### src/rtl/pb_pkg.sv
// Shared types and constants for the push-button group controller.
package pb_pkg;

   localparam int unsigned N_BTN = 4;

   typedef enum logic [1:0] {
      STABLE_LO,
      WAIT_HI,
      STABLE_HI,
      WAIT_LO
   } db_state_t;

   typedef enum logic {
      MODE_HOLD,
      MODE_TOGGLE
   } pb_mode_t;

   // Debounce counter width; never narrower than one bit.
   function automatic int unsigned cnt_width(input int unsigned cycles);
      return (cycles > 2) ? $clog2(cycles) : 1;
   endfunction

endpackage

### src/rtl/debounce_cell.sv
// One button channel: two-flop synchronizer followed by a counting debounce FSM that
// emits a registered level and a one-cycle pulse on each accepted rise.
module debounce_cell
   import pb_pkg::*;
#(
   parameter int unsigned DEBOUNCE_CYCLES = 1_000_000
) (
   input  logic clk,
   input  logic rst_n,
   input  logic i_btn,
   output logic o_level,
   output logic o_press,
   output logic o_level_nxt,
   output logic o_press_nxt
);

   localparam int unsigned   CW       = cnt_width(DEBOUNCE_CYCLES);
   localparam logic [CW-1:0] CNT_LAST = CW'(DEBOUNCE_CYCLES - 1);
   localparam logic [CW-1:0] CNT_ONE  = CW'(1);

   if (DEBOUNCE_CYCLES < 2) begin : g_bad_param
      $error("debounce_cell: DEBOUNCE_CYCLES must be at least 2");
   end

   logic          r_sync1;
   logic          r_sync2;
   db_state_t     r_state;
   db_state_t     w_state_nxt;
   logic [CW-1:0] r_cnt;
   logic [CW-1:0] w_cnt_nxt;
   logic          r_level;
   logic          w_level_nxt;
   logic          r_press;
   logic          w_press_nxt;

   always_ff @(posedge clk or negedge rst_n) begin
      if (!rst_n) begin
         r_sync1 <= 1'b0;
         r_sync2 <= 1'b0;
      end else begin
         r_sync1 <= i_btn;
         r_sync2 <= r_sync1;
      end
   end

   always_ff @(posedge clk or negedge rst_n) begin
      if (!rst_n) begin
         r_state <= STABLE_LO;
         r_cnt   <= '0;
         r_level <= 1'b0;
         r_press <= 1'b0;
      end else begin
         r_state <= w_state_nxt;
         r_cnt   <= w_cnt_nxt;
         r_level <= w_level_nxt;
         r_press <= w_press_nxt;
      end
   end

   // The first differing sample already counts as one, so acceptance happens on the
   // DEBOUNCE_CYCLES-th consecutive sample.
   always_comb begin
      w_state_nxt = r_state;
      w_cnt_nxt   = r_cnt;
      w_level_nxt = r_level;
      w_press_nxt = 1'b0;
      unique case (r_state)
         STABLE_LO: begin
            w_cnt_nxt = '0;
            if (r_sync2) begin
               w_state_nxt = WAIT_HI;
               w_cnt_nxt   = CNT_ONE;
            end
         end
         WAIT_HI: begin
            if (!r_sync2) begin
               w_state_nxt = STABLE_LO;
               w_cnt_nxt   = '0;
            end else if (r_cnt == CNT_LAST) begin
               w_state_nxt = STABLE_HI;
               w_cnt_nxt   = '0;
               w_level_nxt = 1'b1;
               w_press_nxt = 1'b1;
            end else begin
               w_cnt_nxt = r_cnt + CNT_ONE;
            end
         end
         STABLE_HI: begin
            w_cnt_nxt = '0;
            if (!r_sync2) begin
               w_state_nxt = WAIT_LO;
               w_cnt_nxt   = CNT_ONE;
            end
         end
         WAIT_LO: begin
            if (r_sync2) begin
               w_state_nxt = STABLE_HI;
               w_cnt_nxt   = '0;
            end else if (r_cnt == CNT_LAST) begin
               w_state_nxt = STABLE_LO;
               w_cnt_nxt   = '0;
               w_level_nxt = 1'b0;
            end else begin
               w_cnt_nxt = r_cnt + CNT_ONE;
            end
         end
         default: begin
            w_state_nxt = STABLE_LO;
            w_cnt_nxt   = '0;
            w_level_nxt = 1'b0;
         end
      endcase
   end

   assign o_level     = r_level;
   assign o_press     = r_press;
   assign o_level_nxt = w_level_nxt;
   assign o_press_nxt = w_press_nxt;

endmodule

### src/rtl/pb_group_ctrl.sv
// Debounces four push buttons and turns them into per-group LED blanking flags, either
// following the held button (HOLD) or flipping on each press (TOGGLE).
module pb_group_ctrl
   import pb_pkg::*;
#(
   parameter int unsigned DEBOUNCE_CYCLES = 1_000_000
) (
   input  logic             clk,
   input  logic             rst_n,
   input  logic [N_BTN-1:0] btn_i,
   input  logic             mode_i,
   output logic [N_BTN-1:0] btn_level_o,
   output logic [N_BTN-1:0] btn_press_o,
   output logic [N_BTN-1:0] group_off_o
);

   logic             r_mode_s1;
   logic             r_mode_s2;
   pb_mode_t         w_mode;
   logic [N_BTN-1:0] w_level;
   logic [N_BTN-1:0] w_press;
   logic [N_BTN-1:0] w_level_nxt;
   logic [N_BTN-1:0] w_press_nxt;
   logic [N_BTN-1:0] r_off;
   logic [N_BTN-1:0] w_off_nxt;

   for (genvar g = 0; g < N_BTN; g++) begin : g_btn
      debounce_cell #(
         .DEBOUNCE_CYCLES(DEBOUNCE_CYCLES)
      ) u_cell (
         .clk        (clk),
         .rst_n      (rst_n),
         .i_btn      (btn_i[g]),
         .o_level    (w_level[g]),
         .o_press    (w_press[g]),
         .o_level_nxt(w_level_nxt[g]),
         .o_press_nxt(w_press_nxt[g])
      );
   end

   always_ff @(posedge clk or negedge rst_n) begin
      if (!rst_n) begin
         r_mode_s1 <= 1'b0;
         r_mode_s2 <= 1'b0;
      end else begin
         r_mode_s1 <= mode_i;
         r_mode_s2 <= r_mode_s1;
      end
   end

   assign w_mode = pb_mode_t'(r_mode_s2);

   // On the edge where the synchronized mode changes, hold; the new mode rules apply
   // from the following edge.
   always_comb begin
      w_off_nxt = r_off;
      if (r_mode_s1 == r_mode_s2) begin
         if (w_mode == MODE_HOLD) begin
            w_off_nxt = w_level_nxt;
         end else begin
            w_off_nxt = r_off ^ w_press_nxt;
         end
      end
   end

   always_ff @(posedge clk or negedge rst_n) begin
      if (!rst_n) begin
         r_off <= '0;
      end else begin
         r_off <= w_off_nxt;
      end
   end

   assign btn_level_o = w_level;
   assign btn_press_o = w_press;
   assign group_off_o = r_off;

endmodule

### config.mk
export PLATFORM = ihp-sg13g2
export DESIGN_NAME = pb_group_ctrl
export DESIGN_NICKNAME = d
export VERILOG_FILES = /design/src/rtl/pb_pkg.sv /design/src/rtl/debounce_cell.sv /design/src/rtl/pb_group_ctrl.sv
export SDC_FILE = /design/constraint.sdc
export NUM_CORES = 1
export LEC_CHECK = 0
export BUFFER_PORTS_ARGS = -buffer_cell sg13g2_buf_1
export CAP_MARGIN = 10
export CORE_ASPECT_RATIO = 1.2
export CORE_MARGIN = 35
export CORE_UTILIZATION = 60
export DETAILED_ROUTE_END_ITERATION = 10
export GPL_ROUTABILITY_DRIVEN = 0
export HOLD_SLACK_MARGIN = 0.02
export PLACE_DENSITY = 0.81
export SYNTH_ARGS = -nofsm -noshare
export SYNTH_HDL_FRONTEND = slang
export SYNTH_SLANG_ARGS = --single-unit
### constraint.sdc
create_clock -name clk -period 4.1 [get_ports clk]
set_input_delay 0.82 -clock clk [delete_from_list [all_inputs] [get_ports clk]]
set_output_delay 0.82 -clock clk [all_outputs]
set_load 0.02 [all_outputs]
==> summary.md, run 1 <==
| Metric | Value |
|---|---|
| Status | `complete, but fails checks` |
| Failing checks | `max-fanout violations` |
| Register area share after synthesis | `55.7%` |
| Worst path arrival time | `1.84 ns` |
| Peak supply drop | `2.28 mV` |
| Worst EP required | `4.26 ns` |
| Vias in the first global route | `3626` |
| TritonRoute pass-1 iters | `4` |
| Clock slew at reported path FFs | `0.04 ns` |
| Setup crit end kind | `async pin` |
| Worst Hold Class | `reg -> reg` |
| Yosys reg bits | `110` |
| Final hold vios | `0` |
| RSZ-0062 raised after global routing | `no` |
| Setup Buffers After CTS | `0` |
| Synth Instances | `542` |
| Syn_nets | `549` |
| Rel. slew slack | `86.2%` |
| Cells along the critical path | `buf_1 > buf_1 > buf_1 > buf_1 > buf_1` |
| Root buffer cell | `buf_4` |
| Max-fanout violation count | `1` |
| Core Region | `15700 um^2` |
| Max_cap viols | `0` |
| Htree depth | `4` |
| ANT cells | `0` |
| Fin crit share | `41.0%` |
| Per-cell routed wire length | `23.2 um` |
| Hold bufs inserted after CTS | `0` |
| PwrDens | `203 nW/um^2` |
| Least-Margin Pin Slew | `0.345 ns` |
| Via count | `3571` |
| Worst Path Buf+Inv | `5` |
| Netlist cell types | `29` |
| Total power draw | `2.04 mW` |
| Share of layout cells above drive strength 1 | `4.80%` |
| Well Taps | `0` |
| Fillers | `746` |
| Starting DRC count in detailed routing | `178` |
| Crit-path leading delay family | `buffers and inverters` |
| Initial antenna violation count | `0` |
| Min Hold Slack | `0.190 ns` |
| Via density | `6.35` |
| Final setup TNS | `0 ns` |
| Routed Antenna Nets | `0` |
| DR WL Metal4 | `177 um` |
| Yosys Warn Count | `1` |
| Post-Syn Area | `9670 um^2` |
| CP max FO | `8` |
| Clock Latency Late Sink | `0.34 ns` |
| Rows | `36` |
| Chip Height | `209 um` |
| Nets@finish | `569` |
| TritonCTS clock tree | `done` |
| Pin count of the biggest net entering global routing | `17` |
| Pins Over Slew Limit | `0` |
| Post-CTS Resized | `0` |
| Worst Clk Skew | `0.00604 ns` |
| IO Count | `19` |
| Setup CP Type | `in -> async` |
| Final min period | `1.68 ns` |
| Crit-path max cell delay | `0.24 ns` |
| Syn-to-layout area delta | `4.05%` |
| CTS sink count | `110` |
| Worst path most repeated cell | `buf_1` |
| Clock buffer depth | `2` |
| Total Routed Length | `13.0 mm` |
| # setup viols final | `0` |
| First-pass GRT wire length | `21.7 mm` |
| Die area | `38900 um^2` |
| Fmax | `0.595 GHz` |
| Die X | `186 um` |
| Total GRT Usage | `4.62%` |
| Routed Metal2 length | `7.32 mm` |
| Critical path launch point type | `input pin` |
| Top Metal Used | `Metal4` |
| Grt ovf | `0` |
| CTS Buf Count | `17` |
| Starting Density | `61.4%` |
| Detailed placer's ending HPWL | `9.96 mm` |
| CP max stage cell | `buf_1` |
| # DRC | `0` |
| Metal3 wire length | `5.53 mm` |
| Mean Syn Cell Area | `17.8 um^2` |
| Port bufs | `18` |
| Leakage | `403 nW` |
-- sequential cells by signal, indices dropped and copies added (netlist names) --
name / count
g_btn.u_cell.o_level: 4
g_btn.u_cell.o_press: 4
g_btn.u_cell.r_cnt: 80
g_btn.u_cell.r_state: 8
g_btn.u_cell.r_sync1: 4
g_btn.u_cell.r_sync2: 4
group_off_o: 4
r_mode_s1: 1
r_mode_s2: 1
-- metal layers --
| metal | global-route usage, % | up-vias |
|---|---|---|
| Metal1 | - | 1895 |
| Metal4 | 0.0882 | 0 |
| Metal5 | 0 | - |
| Metal3 | 7.29 | 43 |
| Metal2 | 11.5 | 1633 |
-- worst register-to-register path: stages (launching register included) --
cell and delay, ns:
dfrbpq_1 0.23, and4_1 0.26, nand4_1 0.24, nor4_2 0.32, nand4_1 0.22, xor2_1 0.14
nor2_2 0.05
-- power breakdown --
part	internal, mW	switching (mW)
registers	1.46	0.00813
logic	0.0112	0.0259
clock network	0.296	0.241
total	1.76	0.275
-- cells in the final DEF, fill, tap and decap left out, types with 2 or more instances in the layout --
master and count:
xnor2_1 40, o21ai_1 5, and2_1 15, buf_1 39, nand3_1 26, a21oi_1 8
and4_1 10, nor3_1 5, nand4_1 28, nor4_2 2, dfrbpq_1 110, nor2_2 4
nor2_1 101, mux2_1 9, nor4_1 6, nand2_1 32, or4_1 4, xor2_1 42
inv_1 24, nor3_2 3, buf_8 16, or2_1 8, nand2b_1 10, nor2b_1 10
-- cell usage after synthesis --
master,number,area share (%)
nor3_2,3,0.51
buf_2,1,0.094
a21oi_1,8,0.75
and2_1,15,1.4
xnor2_1,40,6.0
a221oi_1,1,0.15
nor2b_1,10,0.94
nor2_2,4,0.45
buf_8,1,0.24
inv_1,22,1.2
and3_1,1,0.13
dfrbpq_1,110,56
buf_1,36,2.7
mux2_1,9,1.7
nor3_1,5,0.47
nand2b_1,10,0.94
nor4_1,6,0.68
a21o_1,1,0.13
or4_1,4,0.60
nand3_1,26,2.4
nand4_1,28,3.2
nand2_1,32,2.4
nor2_1,101,7.6
nor4_2,2,0.45
o21ai_1,5,0.47
and4_1,10,1.5
xor2_1,42,6.3
and2_2,1,0.11
or2_1,8,0.75
-- final cells by class --
type	count	area (um^2)	area share, %
inverters	22	120	1.19
repair buffers	39	283	2.81
multi-input cells	372	3870	38.4
clock inverters	2	10.9	0.108
flip-flops and latches	110	5390	53.6
clock buffers	17	392	3.89
-- through the flow --
step | std cells | setup WS [ns] | area (um^2) | utilization, %
3_5_place_dp | 543 | 2.03 | 9660 | 61.4
6_report | 562 | 2.42 | 10100 | 63.9
2_1_floorplan | 542 | 2.74 | 9670 | -
5_1_grt | 562 | 2.30 | 10100 | 63.9
3_3_place_gp | 543 | 2.08 | 9660 | 61.4
4_1_cts | 562 | 2.38 | 10100 | 63.9
-- cell families (layout without fill, tap and decap cells) --
logic type	Yosys count	in the layout	share of synthesized area (%)
simple gates	266	266	24.5
flops	110	110	55.7
xor+xnor	82	82	12.3
buf+inv	60	80	4.28
compound gates	15	15	1.50
mux	9	9	1.69
-- path summary, 6_finish.rpt --
| kind | start | to | slack (ns) | cells past startpoint |
|---|---|---|---|---|
| min | g_btn[0].u_cell.r_sync1 | g_btn[0].u_cell.r_sync2 | 0.19 | 0 |
| max reg2reg | g_btn[3].u_cell.r_cnt[0] | g_btn[3].u_cell.r_cnt[16] | 2.53 | 6 |
| max in group clk | g_btn[3].u_cell.r_cnt[0] | g_btn[3].u_cell.r_cnt[16] | 2.53 | 6 |
| max | rst_n | g_btn[1].u_cell.r_cnt[15] | 2.42 | 5 |
| min in group asynchronous | rst_n | g_btn[0].u_cell.r_state[0] | 0.78 | 1 |
| min reg2reg | g_btn[0].u_cell.r_sync1 | g_btn[0].u_cell.r_sync2 | 0.19 | 0 |
(Power assumes the default switching activity.)
==> run 2: changes to the inputs <==
--- a/config.mk
+++ b/config.mk
@@ -5,6 +5,7 @@
 export SDC_FILE = /design/constraint.sdc
 export NUM_CORES = 1
 export LEC_CHECK = 0
+export ABC_AREA = 1
 export BUFFER_PORTS_ARGS = -buffer_cell sg13g2_buf_1
 export CAP_MARGIN = 10
 export CORE_ASPECT_RATIO = 1.2
==> constraint.sdc (replaced) <==
create_clock -name clk -period 1.6 [get_ports clk]
set_input_delay 0.32 -clock clk [delete_from_list [all_inputs] [get_ports clk]]
set_output_delay 0.32 -clock clk [all_outputs]
set_load 0.02 [all_outputs]
==> summary.md, run 2 <==
| Metric | Value |
|---|---|
| ANT cells | `0` |
| Synth area leaders | `dfrbpq_1, nor2_1, nor3_1` |
| Die X | `182 um` |
| Final min period | `1.63 ns` |
| CTS Buf Count | `17` |
| Rel. slew slack | `90.9%` |
| Yosys reg bits | `110` |
| Register area share after synthesis | `59.5%` |
| Area share of the largest cell type after synthesis | `59.5%` |
| Per-cell routed wire length | `20.2 um` |
| Worst path arrival time | `1.85 ns` |
| Well Taps | `0` |
| Most common cell in the netlist | `dfrbpq_1` |
| Pin count of the biggest net entering global routing | `17` |
| Yosys Warn Count | `1` |
| Commonest cells post-synth | `dfrbpq_1, nor2_1, inv_1, nor3_1, nand2_1` |
| Final hold vios | `0` |
| RSZ-0062 raised after global routing | `yes` |
| Total power draw | `5.24 mW` |
| Largest registers | `g_btn.u_cell.r_cnt x80, g_btn.u_cell.r_state x8` |
| Via density | `5.78` |
| Least-Margin Pin Slew | `0.227 ns` |
| DP Worst Slack | `-0.0337 ns` |
| Metal3 wire length | `5.36 mm` |
| Share of layout cells above drive strength 1 | `12.7%` |
| Total GRT Usage | `4.77%` |
| TritonCTS clock tree | `done` |
| Post-Syn Area | `9060 um^2` |
| Synth Instances | `554` |
| Worst Hold Class | `in -> reg` |
| Root buffer cell | `buf_4` |
| Worst Slack Setup Final | `-0.0290 ns` |
| Ys flop type | `dfrbpq_1` |
| Routed Antenna Nets | `0` |
| Largest area contributor in the netlist | `dfrbpq_1` |
| Peak supply drop | `4.74 mV` |
| Starting DRC count in detailed routing | `176` |
| PwrDens | `510 nW/um^2` |
| Commonest non-fill, non-tap cell in the layout | `dfrbpq_1` |
| Detailed placer's ending HPWL | `10.0 mm` |
| First-pass GRT wire length | `21.9 mm` |
| Register with the most flip-flops | `g_btn.u_cell.r_cnt` |
| Netlist cell types | `25` |
| # setup viols final | `4` |
| Max-fanout violation count | `1` |
| Fillers | `634` |
| Worst Clk Skew | `0.00380 ns` |
| Clock buffer depth | `2` |
| Setup crit end kind | `flop` |
| Port bufs | `18` |
| Critical path launch point type | `flop` |
| CP max FO | `3` |
| Multi-input gate area | `3180 um^2` |
| Syn_nets | `561` |
| Max_cap viols | `0` |
| Rows | `34` |
| Setup CP Type | `reg -> reg` |
| Fin crit share | `102%` |
| Leakage | `309 nW` |
| Vias in the first global route | `3839` |
| Nets@finish | `677` |
| Grt ovf | `0` |
| Routed Metal2 length | `7.92 mm` |
| Via count | `3875` |
| Hold bufs inserted after CTS | `0` |
| IO Count | `19` |
| Fmax | `0.614 GHz` |
| CTS sink count | `110` |
| TritonRoute pass-1 iters | `4` |
| Util after Layout | `71.5%` |
| Flop-to-flop setup slack | `-0.03 ns` |
| Pins Over Slew Limit | `0` |
| Failing checks | `max-fanout violations, negative setup slack` |
| Clock Latency Late Sink | `0.33 ns` |
| Initial antenna violation count | `0` |
| Commonest non-fill, non-tap cells in the layout | `dfrbpq_1, buf_1, nor2_1` |
| Core Region | `14400 um^2` |
| Die area | `37300 um^2` |
| Largest register FFs | `80` |
| Htree depth | `4` |
| Chip Height | `205 um` |
| # DRC | `0` |
| DR WL Metal4 | `261 um` |
| Worst EP required | `1.82 ns` |
| Status | `complete, but fails checks` |
| Reg area | `5400 um^2` |
| Total Routed Length | `13.6 mm` |
| Syn-to-layout area delta | `13.5%` |
| Mean Syn Cell Area | `16.4 um^2` |
| Starting Density | `63.1%` |
| Clock slew at reported path FFs | `0.04 ns` |
## run 2: cells by family (layout without fill, tap and decap cells)
| group | after synthesis | count (layout) | share of synthesized area, % |
|---|---|---|---|
| simple gates | 307 | 307 | 30.2 |
| flops | 110 | 110 | 59.5 |
| compound gates | 33 | 33 | 3.50 |
| xor+xnor | 4 | 4 | 0.641 |
| buf+inv | 100 | 216 | 6.23 |
## run 2: worst paths after layout
path                                                from                        end  depth (start not counted)
worst min-delay path                            btn_i[1]    g_btn[1].u_cell.r_sync1                          1
min in group asynchronous                          rst_n  g_btn[0].u_cell.r_cnt[14]                          2
worst max register to register  g_btn[1].u_cell.r_cnt[0]  g_btn[1].u_cell.r_cnt[19]                         12
max in group asynchronous                          rst_n   g_btn[3].u_cell.r_cnt[0]                          3
worst min register to register   g_btn[2].u_cell.r_sync1    g_btn[2].u_cell.r_sync2                          0
worst max-delay path            g_btn[1].u_cell.r_cnt[0]  g_btn[1].u_cell.r_cnt[19]                         12
## run 2: metal layers
metal | global-route usage, % | vias up | share of wire (%)
Metal1 | - | 2105 | -
Metal2 | 12.4 | 1712 | 58
Metal3 | 7.15 | 56 | 40
Metal4 | 0.0348 | 2 | 1.9
Metal5 | 0 | - | 0.015
## run 2: timing repair
item | CTS | global route
endpoints found under the setup margin | 3 | 22
resized for setup | 1 | 31
pin swaps | 4 | 27
setup buffers | 13 | 32
endpoints found under the hold margin | 0 | 0
## run 2: area by class of cell
class,count,share of cell area (%)
multi-input combinational,344,31.0
timing repair buffer,108,7.80
clock buffer,17,3.81
clock inverter,2,0.106
sequential,110,52.5
inverter,89,4.78
## run 2: metrics by stage
step | cells | hold WS [ns] | TNS [ns] | instance area, um^2
2_1_floorplan | 554 | 0.184 | 0 | 9060
3_3_place_gp | 608 | 0.184 | 0 | 9460
3_5_place_dp | 608 | 0.184 | -0.0337 | 9460
4_1_cts | 640 | 0.0483 | 0 | 9960
5_1_grt | 670 | 0.0319 | -1.66 | 10300
6_report | 670 | 0.0627 | -0.0596 | 10300
## run 2: critical path, stage by stage, from the launching register on
cell	delay, ns
dfrbpq_2	0.20
nand2_2	0.07
nor3_2	0.09
nand4_1	0.18
nor3_2	0.15
nand3_1	0.16
nor3_2	0.13
nand3_1	0.13
buf_1	0.10
nor3_2	0.13
nand3_1	0.10
nand2_1	0.06
nor2_2	0.04
## run 2: power by group
part | internal, mW | switching, mW
clock network | 0.758 | 0.603
logic | 0.0331 | 0.0878
registers | 3.74 | 0.0169
total | 4.53 | 0.707
==> run 3: changes to the inputs <==
==> constraint.sdc (replaced) <==
create_clock -name clk -period 1.6 [get_ports clk]
set_input_delay 0.08 -clock clk [delete_from_list [all_inputs] [get_ports clk]]
set_output_delay 0.08 -clock clk [all_outputs]
set_load 0.02 [all_outputs]
==> summary.md, run 3 (synthesized netlist as in run 2, its figures left out) <==
| Metric | Value |
|---|---|
| Status | `complete, but fails checks` |
| Failing checks | `max-fanout violations, negative setup slack` |
| Root buffer cell | `buf_4` |
| Rel. slew slack | `90.2%` |
| CTS Buf Count | `17` |
| Total GRT Usage | `4.86%` |
| Max-fanout violation count | `1` |
| Final setup TNS | `-0.0271 ns` |
| Flop-to-flop setup slack | `-0.02 ns` |
| Clock slew at reported path FFs | `0.04 ns` |
| Final min period | `1.62 ns` |
| Peak supply drop | `5.57 mV` |
| ANT cells | `0` |
| Commonest non-fill, non-tap cells in the layout | `dfrbpq_1, buf_1, nor2_1` |
| Routed Metal2 length | `8.08 mm` |
| Vias in the first global route | `3771` |
| Top Metal Used | `Metal4` |
| Grt ovf | `0` |
| Port bufs | `18` |
| Initial antenna violation count | `0` |
| Final hold vios | `0` |
| Via count | `3956` |
| Register with the most flip-flops | `g_btn.u_cell.r_cnt` |
| Htree depth | `4` |
| Largest register FFs | `80` |
| Max_cap viols | `0` |
| FF-to-FF path depth | `11` |
| Detailed placer's ending HPWL | `10.2 mm` |
| Min Hold Slack | `0.142 ns` |
| Setup crit end | `g_btn[2].u_cell.r_cnt[19]` |
| Chip Height | `205 um` |
| Fmax | `0.617 GHz` |
| Largest registers | `g_btn.u_cell.r_cnt x80, g_btn.u_cell.r_state x8` |
| Multi-input gate area | `3210 um^2` |
| Finished Cell Area | `10300 um^2` |
| CP startpoint | `g_btn[2].u_cell.r_cnt[0]` |
| Leakage | `306 nW` |
| Total Routed Length | `13.9 mm` |
| CTS sink count | `110` |
| Critical path launch point type | `flop` |
| Worst Clk Skew | `0.00827 ns` |
| DR WL Metal4 | `345 um` |
| Routed Antenna Nets | `0` |
| Clock buffer depth | `2` |
| Metal3 wire length | `5.46 mm` |
| Worst Slack Setup Final | `-0.0219 ns` |
| Worst EP required | `1.81 ns` |
| Commonest non-fill, non-tap cell in the layout | `dfrbpq_1` |
| Syn-to-layout area delta | `14.0%` |
| Starting Density | `63.1%` |
| Reg area | `5400 um^2` |
| Fin crit share | `101%` |
| Setup CP Type | `reg -> reg` |
| Reg-to-reg endpoint | `g_btn[2].u_cell.r_cnt[19]` |
| TritonRoute pass-1 iters | `4` |
| CP max FO | `3` |
| Setup crit end kind | `flop` |
| Least-Margin Pin Slew | `0.245 ns` |
| Starting DRC count in detailed routing | `170` |
| Clock Latency Late Sink | `0.34 ns` |
| Reg2reg start | `g_btn[2].u_cell.r_cnt[0]` |
| Core Region | `14400 um^2` |
| PwrDens | `509 nW/um^2` |
| First-pass GRT wire length | `21.9 mm` |
| Worst path arrival time | `1.83 ns` |
| Pin count of the biggest net entering global routing | `17` |
| IO Count | `19` |
| Area post-placement | `9450 um^2` |
| Pins Over Slew Limit | `0` |
| Die area | `37300 um^2` |
| Die X | `182 um` |
| # DRC | `0` |
| Rows | `34` |
| RSZ-0062 raised after global routing | `yes` |
| Well Taps | `0` |
| Per-cell routed wire length | `20.8 um` |
| Nets@finish | `673` |
| Worst Hold Class | `in -> async` |
| Via density | `5.94` |
| # setup viols final | `3` |
| TritonCTS clock tree | `done` |
| Share of layout cells above drive strength 1 | `13.7%` |
| Fillers | `638` |
## run 3: cell count changes in the layout (fill, tap and decap cells not counted), sizes merged
cell	delta
dlygate4sd3	+5
buf	-9
## run 3: where the power goes
group / internal, mW / total (mW) / switching [mW]
combinational: 0.0393 / 0.130 / 0.0907
sequential: 3.74 / 3.76 / 0.0172
clock: 0.758 / 1.36 / 0.604
## run 3: cell type report
cell class / count / area share, %
timing repair buffer: 104 / 7.96
clock inverter: 2 / 0.105
multi-input combinational: 344 / 31.1
inverter: 89 / 4.74
sequential: 110 / 52.3
clock buffer: 17 / 3.79
## run 3: worst min-delay path by stage
stage / to / slack, ns / cells after the start
4_1_cts: g_btn[0].u_cell.r_cnt[13] / 0.16 / 2
5_1_grt: g_btn[0].u_cell.r_cnt[14] / 0.14 / 2
6_report: g_btn[0].u_cell.r_cnt[13] / 0.14 / 2
2_1_floorplan: g_btn[0].u_cell.r_sync1 / 0.11 / 0
3_5_place_dp: g_btn[2].u_cell.r_sync1 / 0.16 / 1
3_3_place_gp: g_btn[0].u_cell.r_sync1 / 0.16 / 1
## run 3: worst max-delay path: stages (launching register included)
cell	delay (ns)
dfrbpq_2	0.20
nand2_2	0.06
nor3_2	0.14
nand4_1	0.12
buf_2	0.12
nor3_2	0.09
nand3_1	0.13
nor3_2	0.10
nand3_1	0.18
nor3_2	0.17
nand3_1	0.10
a21oi_1	0.08
## run 3: routing by layer
layer | vias to the layer above | track usage (%)
Metal1 | 2095 | -
Metal5 | - | 0
Metal2 | 1786 | 12.7
Metal4 | 0 | 0
Metal3 | 75 | 7.27
## run 3: through the flow
step / instances / total power [mW] / utilization [%] / setup WS, ns
floorplan: 554 / 3.84 / - / 0.0360
global placement: 607 / 3.91 / 65.8 / 0.0564
detailed placement: 607 / 3.91 / 65.8 / -0.0199
CTS: 637 / 5.27 / 69.5 / -0.0178
global route: 666 / 5.39 / 71.9 / -0.174
finish: 666 / 5.25 / 71.9 / -0.0219
## run 3: timing repair
item	4_1_cts	5_1_grt
setup buffers	6	30
endpoints found under the hold margin	5	0
setup endpoints to repair	6	23
pin swaps	5	27
resized for setup	2	33
cloned	0	0
hold buffers	5	0
